## config.mk

```make
export PLATFORM = ihp-sg13g2
export DESIGN_NAME = delay_align_reader
export DESIGN_NICKNAME = d
export VERILOG_FILES = /design/src/rtl/delay_align_reader.sv
export SDC_FILE = /design/constraint.sdc
export NUM_CORES = 1
export LEC_CHECK = 0
export BUFFER_PORTS_ARGS = -buffer_cell sg13g2_buf_4
export CAP_MARGIN = 20
export CORE_UTILIZATION = 29
export DETAILED_ROUTE_END_ITERATION = 12
export SKIP_LAST_GASP = 1
export SLEW_MARGIN = 30
export SYNTH_ARGS = -nofsm -noshare
export SYNTH_HDL_FRONTEND = slang
export SYNTH_SLANG_ARGS = --single-unit
export TNS_END_PERCENT = 10
```

## constraint.sdc

```tcl
create_clock -name clk -period 1.8 [get_ports clk]
set_input_delay 0.09 -clock clk [delete_from_list [all_inputs] [get_ports clk]]
set_output_delay 0.09 -clock clk [all_outputs]
set_load 0.02 [all_outputs]
```

## src/rtl/delay_align_reader.sv

```systemverilog
// delay_align_reader
//    Read-side companion to the fixed pipeline delay stages. Buffers a signed
//    sample stream from an upstream writer and holds it back until PRIME_LEVEL
//    samples have accumulated. After that it releases samples to a consumer
//    under a valid/ready handshake. Once the buffer drains, the stream must
//    re-prime before any more output is released.
//
//    Ports
//       clk        clock, all state changes on the rising edge
//       reset      synchronous active-low reset (0 = reset)
//       in_data    signed sample from the writer
//       in_valid   in_data is valid this cycle
//       in_ready   buffer can accept a write this cycle
//       out_data   head sample (first-word-fall-through), held while idle
//       out_valid  out_data is valid to the consumer
//       out_ready  consumer accepts out_data this cycle
//       level      current occupancy, 0..DEPTH
//       overflow   sticky flag: a write was offered while in_ready was low
module delay_align_reader #(
   parameter int DATA_W      = 25,
   parameter int DEPTH       = 8,
   parameter int PTR_W       = 3,
   parameter int PRIME_LEVEL = 2
) (
   input  logic              clk,
   input  logic              reset,
   input  logic [DATA_W-1:0] in_data,
   input  logic              in_valid,
   output logic              in_ready,
   output logic [DATA_W-1:0] out_data,
   output logic              out_valid,
   input  logic              out_ready,
   output logic [PTR_W:0]    level,
   output logic              overflow
);

   typedef enum logic {
      PRIME  = 1'b0,
      STREAM = 1'b1
   } state_t;

   localparam logic [PTR_W:0]   FULL_LVL  = DEPTH[PTR_W:0];
   localparam logic [PTR_W:0]   PRIME_LVL = PRIME_LEVEL[PTR_W:0];
   localparam logic [PTR_W:0]   LVL_ONE   = {{PTR_W{1'b0}}, 1'b1};
   localparam logic [PTR_W-1:0] PTR_ONE   = {{(PTR_W-1){1'b0}}, 1'b1};

   logic [DATA_W-1:0] mem_q [DEPTH];
   logic [PTR_W-1:0]  wrPtr_q, wrPtr_d;
   logic [PTR_W-1:0]  rdPtr_q, rdPtr_d;
   logic [PTR_W:0]    level_q, level_d;
   logic              overflow_q, overflow_d;
   logic [DATA_W-1:0] outHold_q;
   state_t            state_q, state_d;
   logic              wrEn, rdEn;

   // Handshake decode. in_ready looks only at occupancy, so a full buffer
   // refuses a write even when the consumer reads in the same cycle.
   // out_data follows the head entry while valid. Otherwise it holds the
   // last value it showed, which is 0 straight after reset.
   always_comb begin
      in_ready  = (level_q != FULL_LVL);
      out_valid = (state_q == STREAM) && (level_q != '0);
      out_data  = out_valid ? mem_q[rdPtr_q] : outHold_q;
      level     = level_q;
      overflow  = overflow_q;
      wrEn      = in_valid && in_ready;
      rdEn      = out_valid && out_ready;
   end

   // Next-state logic for pointers, occupancy, the sticky overflow flag and
   // the prime/stream FSM. A write that lands together with the read of the
   // last entry keeps level at 1, so the stream does not need to re-prime.
   always_comb begin
      wrPtr_d    = wrPtr_q;
      rdPtr_d    = rdPtr_q;
      level_d    = level_q;
      overflow_d = overflow_q;
      state_d    = state_q;

      if (wrEn) begin
         wrPtr_d = wrPtr_q + PTR_ONE;
      end
      if (rdEn) begin
         rdPtr_d = rdPtr_q + PTR_ONE;
      end

      case ({wrEn, rdEn})
         2'b10:   level_d = level_q + LVL_ONE;
         2'b01:   level_d = level_q - LVL_ONE;
         default: level_d = level_q;
      endcase

      if (in_valid && !in_ready) begin
         overflow_d = 1'b1;
      end

      case (state_q)
         PRIME: begin
            if (level_d >= PRIME_LVL) begin
               state_d = STREAM;
            end
         end
         STREAM: begin
            if (level_d == '0) begin
               state_d = PRIME;
            end
         end
         default: state_d = PRIME;
      endcase
   end

   // Control registers. Reset throws away everything that was buffered by
   // clearing the pointers and the occupancy.
   always_ff @(posedge clk) begin
      if (!reset) begin
         wrPtr_q    <= '0;
         rdPtr_q    <= '0;
         level_q    <= '0;
         overflow_q <= 1'b0;
         outHold_q  <= '0;
         state_q    <= PRIME;
      end else begin
         wrPtr_q    <= wrPtr_d;
         rdPtr_q    <= rdPtr_d;
         level_q    <= level_d;
         overflow_q <= overflow_d;
         outHold_q  <= out_data;
         state_q    <= state_d;
      end
   end

   // Sample storage. It has no reset because its contents are meaningless
   // until the occupancy says an entry is live.
   always_ff @(posedge clk) begin
      if (wrEn) begin
         mem_q[wrPtr_q] <= in_data;
      end
   end

endmodule

```

# Word level (Yosys, flattened, before mapping)
# Memories as Yosys holds them, arrays and structs flattened. A register that Yosys moved wholly into a read port is not among the register bits.
# Index checks and enable logic that the tools add are counted.
[word_totals]
wordCells = 32
out_inout_bits = 32
in_bits = 29
mem_count = 1
ram_bits = 200
reg_bits = 37
[op_classes]
reduce_logical = 7
n_eq_ne = 3
n_bitwise = 1
n_mux = 9
magnitude_cmp = 1
n_addsub = 4
[memory_table]
columns = ["name", "depth", "width", "rd", "rd_clocked_by_memory_dff", "write_ports", "line_no", "text"]
rows = [
  ["mem_q", 8, 25, 1, 1, 1, "47", "logic [DATA_W-1:0] mem_q [DEPTH];"],
]
[op_table]
columns = ["cell", "count"]
rows = [
  ["$mux W25", 1],
  ["$pmux W4 S2", 1],
  ["$add A3 B1 Y3 const B", 2],
  ["$mux W3", 2],
  ["$add A4 B1 Y4 const B", 1],
  ["$ge A4 B2 Y1 const B", 1],
  ["$logic_and A1 B1 Y1", 4],
  ["$logic_not A4 Y1", 1],
  ["$mux W1", 4],
  ["$ne A4 B4 Y1 const B", 1],
  ["$reduce_bool A4 Y1", 1],
  ["$sub A4 B1 Y4 const B", 1],
  ["$eq A2 B1 Y1 const B", 1],
  ["$eq A2 B2 Y1 const B", 1],
  ["$pmux W1 S2", 1],
  ["$logic_not A1 Y1", 1],
  ["$not A1 Y1", 1],
]

# Depth between registers and ports, before layout
[depth]
ltp_word = 8
mapped_depth = 9
ltp_nobuf = 6

# Worst setup path before layout
# No wires, ideal clock.
[synth_timing]
kind = "register -> register"
startpoint = "register level_q[1], in the netlist level[1]"
endpoint = "memory mem_q[3][10]"
path_buffers = 3
arrival_time_ns = 1.212
setup_slack_ns = 0.466
setup_ns = 0.122
synth_period_minus_slack_ns = 1.334
required_time_ns = 1.678
stages_incl_launch_ff = 10
path_cell_list = "dfrbpq_1 buf_16 or2_2 nor3_2 inv_4 nand4_1 nor2_2 buf_8 buf_16 mux2_1"
[synth_via]
elab_chain_cells = 4
[synth_rtl]
columns = ["element", "line_no", "text"]
rows = [
  ["start, declared", "50", "logic [PTR_W:0] level_q, level_d;"],
  ["start signal, assigned", "125", "level_q <= level_d;"],
  ["$ne A4 B4 Y1", "61", "in_ready = (level_q != FULL_LVL);"],
  ["named net in_ready", "29", "output logic in_ready,"],
  ["$logic_and A1 B1 Y1", "66", "wrEn = in_valid && in_ready;"],
  ["$mux W1", "135", "if (wrEn) begin"],
  ["$mux W1 (implied by the code)", "136", "mem_q[wrPtr_q] <= in_data;"],
  ["end, declared", "47", ""],
]
# The timed path passes the listed nets, and every way through them passes these cells.

# Worst setup path after layout
[layout_timing]
startpoint = "register level_q[3], in the netlist level[3]"
endpoint = "output port out_data[5]"
[layout_via]
elab_chain_cells = 3
[layout_rtl]
columns = ["element", "line_no", "text"]
rows = [
  ["$reduce_bool A4 Y1", "62", "out_valid = (state_q == STREAM) && (level_q != '0);"],
  ["$logic_and A1 B1 Y1", "62", ""],
  ["$mux W25", "63", "out_data = out_valid ? mem_q[rdPtr_q] : outHold_q;"],
  ["end, declared", "30", "output logic [DATA_W-1:0] out_data,"],
]
# Every way passes these cells.

==> impl_metrics.env <==
export IMPL_status="finished, final reports clean"
export IMPL_postRouteAntennaNets=0
export IMPL_gr_total_overflow=0
export IMPL_cts_htree_levels=3
export IMPL_powerDensity_nw_per_um2=585
export IMPL_hold_class="in2reg"
export IMPL_dp_cells=1081
export IMPL_cts_buffer_depth=3
export IMPL_fp_dieW_um=301
export IMPL_cts_root_buffer="buf_8"
export IMPL_die_area_um2=90900
export IMPL_drt_pass1_iterations=4
export IMPL_grt_max_degree=9
export IMPL_p_clk_share_pct=31.0
export IMPL_drc_errors=0
export IMPL_tapCellCount=0
export IMPL_cts_sinks=240
export IMPL_switching_share_pct=16.1
export IMPL_fmax_mhz=596
export IMPL_wl_metal4_um=151
export IMPL_rsz0062_at_grt="yes"
export IMPL_synthCells=783
export IMPL_tightest_slew_ns=0.633
export IMPL_fin_util_pct=35.2
export IMPL_top_usage_layer="Metal2"
export IMPL_antennaDiodeCount=0
export IMPL_internal_power_mw=12.2
export IMPL_core_um2=70400
export IMPL_clock_latency_ns=0.29
export IMPL_final_cell_mix="tiehi (240), dfrbpq_1 (239), mux2_1 (191), buf_4 (67), mux4_1 (50)"
export IMPL_cap_violations=0
export IMPL_final_common_cell="tiehi"
export IMPL_num_rows=70
export IMPL_ys_types=35
export IMPL_antenna_found_initial=0
export IMPL_ff2ff_path_depth=6
export IMPL_area_growth_pct=20.4
export IMPL_initial_utilization_pct=29.3
export IMPL_dr_wl_metal3_um=15200
export IMPL_multi_input_area_um2=7420
export IMPL_routed_via_density=5.59
export IMPL_seqCellArea_um2=11800
export IMPL_gp_congestion=0.463
export IMPL_track_usage_pct=4.94
export IMPL_finClkSkew_ns=0.00666
export IMPL_timing_final_crit_share_pct=93.2
export IMPL_cts_made_buffers=39
export IMPL_use_metal2_pct=11.9
export IMPL_path_clk_slew_ns=0.03
export IMPL_yosysWarnings=1
export IMPL_power_leakage_nw=3010
export IMPL_wl_metal2_um=18600
export IMPL_layout_nets=1174
export IMPL_timing_hold_ws_ns=0.0263
export IMPL_metal3_usage_pct=8.15
export IMPL_setup_viol=0
export IMPL_peakVddDrop_mv=3.61
export IMPL_ys_seq_elements=240
export IMPL_avgSynthCellArea_um2=26.3
export IMPL_hpwl_um=25000
export IMPL_totalWireLength_um=33900
export IMPL_fillers=4340
export IMPL_worstSetupEndpointType="primary output"
export IMPL_finalCriticalPeriod_ns=1.68
export IMPL_critPathLaunchType="flop"
export IMPL_final_max_slew_viol_count=0
export IMPL_first_iter_violations=222
export IMPL_crit_type="reg2out"
export IMPL_cp_required_ns=1.71
export IMPL_hold_viol_final=0
export IMPL_seq_area_frac_synth_pct=57.1
export IMPL_grt_pass1_vias=7187
export IMPL_via_count=6402
export IMPL_slew_headroom_pct=74.7
export IMPL_final_cells=1145
export IMPL_hold_depth=2
export IMPL_io_pins=61
export IMPL_crit_fanout=8
export IMPL_seq_power_share_pct=59.3
export IMPL_cts_tree="built"
export IMPL_port_buffers=60
export IMPL_cp_arrival_ns=1.59
export IMPL_drive_gt1_share_pct=14.1
export IMPL_grtUsagemetal4_pct=0
export IMPL_p_comb_share_pct=9.7
export IMPL_switching_power_mw=2.33
export IMPL_die_h_um=301
export IMPL_syn_cell_area_um2=20600
export IMPL_drv_fanout=0
export IMPL_grt_first_pass_wirelength_um=51900
export IMPL_routedWlPerCell_um=29.6
final timing paths:
check             slack (ns)                  start                      to
setup reg to reg        0.17    level[1]$_SDFF_PN0_  mem_q[6][22]$_DFFE_PP_
hold / removal          0.03             in_data[8]   mem_q[5][8]$_DFFE_PP_
setup / recovery        0.12    level[3]$_SDFF_PN0_             out_data[5]
hold reg to reg         0.31  overflow$_SDFFE_PN0P_   overflow$_SDFFE_PN0P_
cells by family (layout without fill, tap and decap cells):
group / Yosys count / after routing / share of synthesized area, %
compound gates: 62 / 62 / 2.86
flops: 240 / 240 / 57.1
buf+inv: 92 / 215 / 6.86
simple gates: 132 / 132 / 5.73
other cells: 1 / 240 / 0.0352
xor+xnor: 5 / 5 / 0.352
mux: 251 / 251 / 27.1
worst max-delay path, stage by stage (launching register included):
cell and delay [ns]:
dfrbpq_1 0.17, buf_1 0.15, nor4_2 0.19, nand2b_1 0.14, buf_1 0.16, buf_8 0.12
buf_1 0.09, nand2_1 0.06, o21ai_1 0.07, buf_4 0.15
sequential cells by signal (all words and copies together) (netlist names), named ones only:
| name | cells |
|---|---|
| overflow | 1 |
| wrPtr_q | 3 |
| outHold_q | 25 |
| rdPtr_q | 3 |
| mem_q | 200 |
| level | 4 |
| state_q | 1 |
layout make-up:
class	instances	share of cell area, %
Multi-Input combinational cell	450	30.0
Tie cell	240	7.03
Inverter	8	0.198
Sequential cell	240	47.5
Timing Repair Buffer	166	8.65
Clock buffer	41	6.71
synth_stat cells:
library cell	number	area [µm²]
o21ai_1	30	272
mux4_1	50	1910
buf_16	12	544
nor3_1	2	18.1
inv_4	1	10.9
and3_1	5	63.5
buf_8	14	330
and2_1	29	263
nand2_1	30	218
buf_4	7	102
a21o_1	1	12.7
or2_1	1	9.07
dfrbpq_1	240	11800
nor2_2	2	21.8
nor4_1	3	32.7
a22oi_1	1	10.8
tiehi	1	7.26
mux2_1	191	3470
or3_2	1	14.5
nand4_1	2	21.8
nor2b_1	28	254
mux2_2	10	200
buf_1	41	298
xor2_1	3	43.5
nand2b_2	2	29.0
a21oi_1	26	236
or2_2	1	10.9
nor2_1	15	109
nand3_1	7	63.5
buf_2	10	90.7
nor3_2	2	32.7
inv_1	7	38.1
nand2b_1	2	18.1
xnor2_1	2	29.0
a221oi_1	4	58.1
power groups by stage:
stage	combinational (mW)	sequential [mW]	clock, mW
after floorplan	1.11	8.55	0
after global placement	1.35	8.65	0
after detailed placement	1.37	8.66	0
after CTS	1.41	8.61	4.55
after global routing	1.55	8.66	4.73
final	1.41	8.60	4.49
metrics by stage:
step / worst slack (ns) / setup TNS [ns] / area (µm²) / power [mW]
floorplan: 0.466 / 0 / 22300 / 9.66
global placement: 0.107 / 0 / 22700 / 10.0
detailed placement: 0.149 / 0 / 22700 / 10.0
CTS: 0.0327 / 0 / 24700 / 14.6
global route: -0.0471 / -0.162 / 24800 / 14.9
finish: 0.122 / 0 / 24800 / 14.5
repair_timing:
action / CTS / global route
endpoints found under the setup margin: 26 / 14
hold buffers: 15 / 6
endpoints found under the hold margin: 58 / 13
setup buffers: 2 / 0
resized for setup: 0 / 2
metal layers:
layer | share of wire (%) | up-vias
Metal5 | 0 | -
Metal4 | 0.44 | 0
Metal2 | 55 | 2849
Metal3 | 45 | 32
Metal1 | - | 3521
Power figures use the tool's default switching activity.
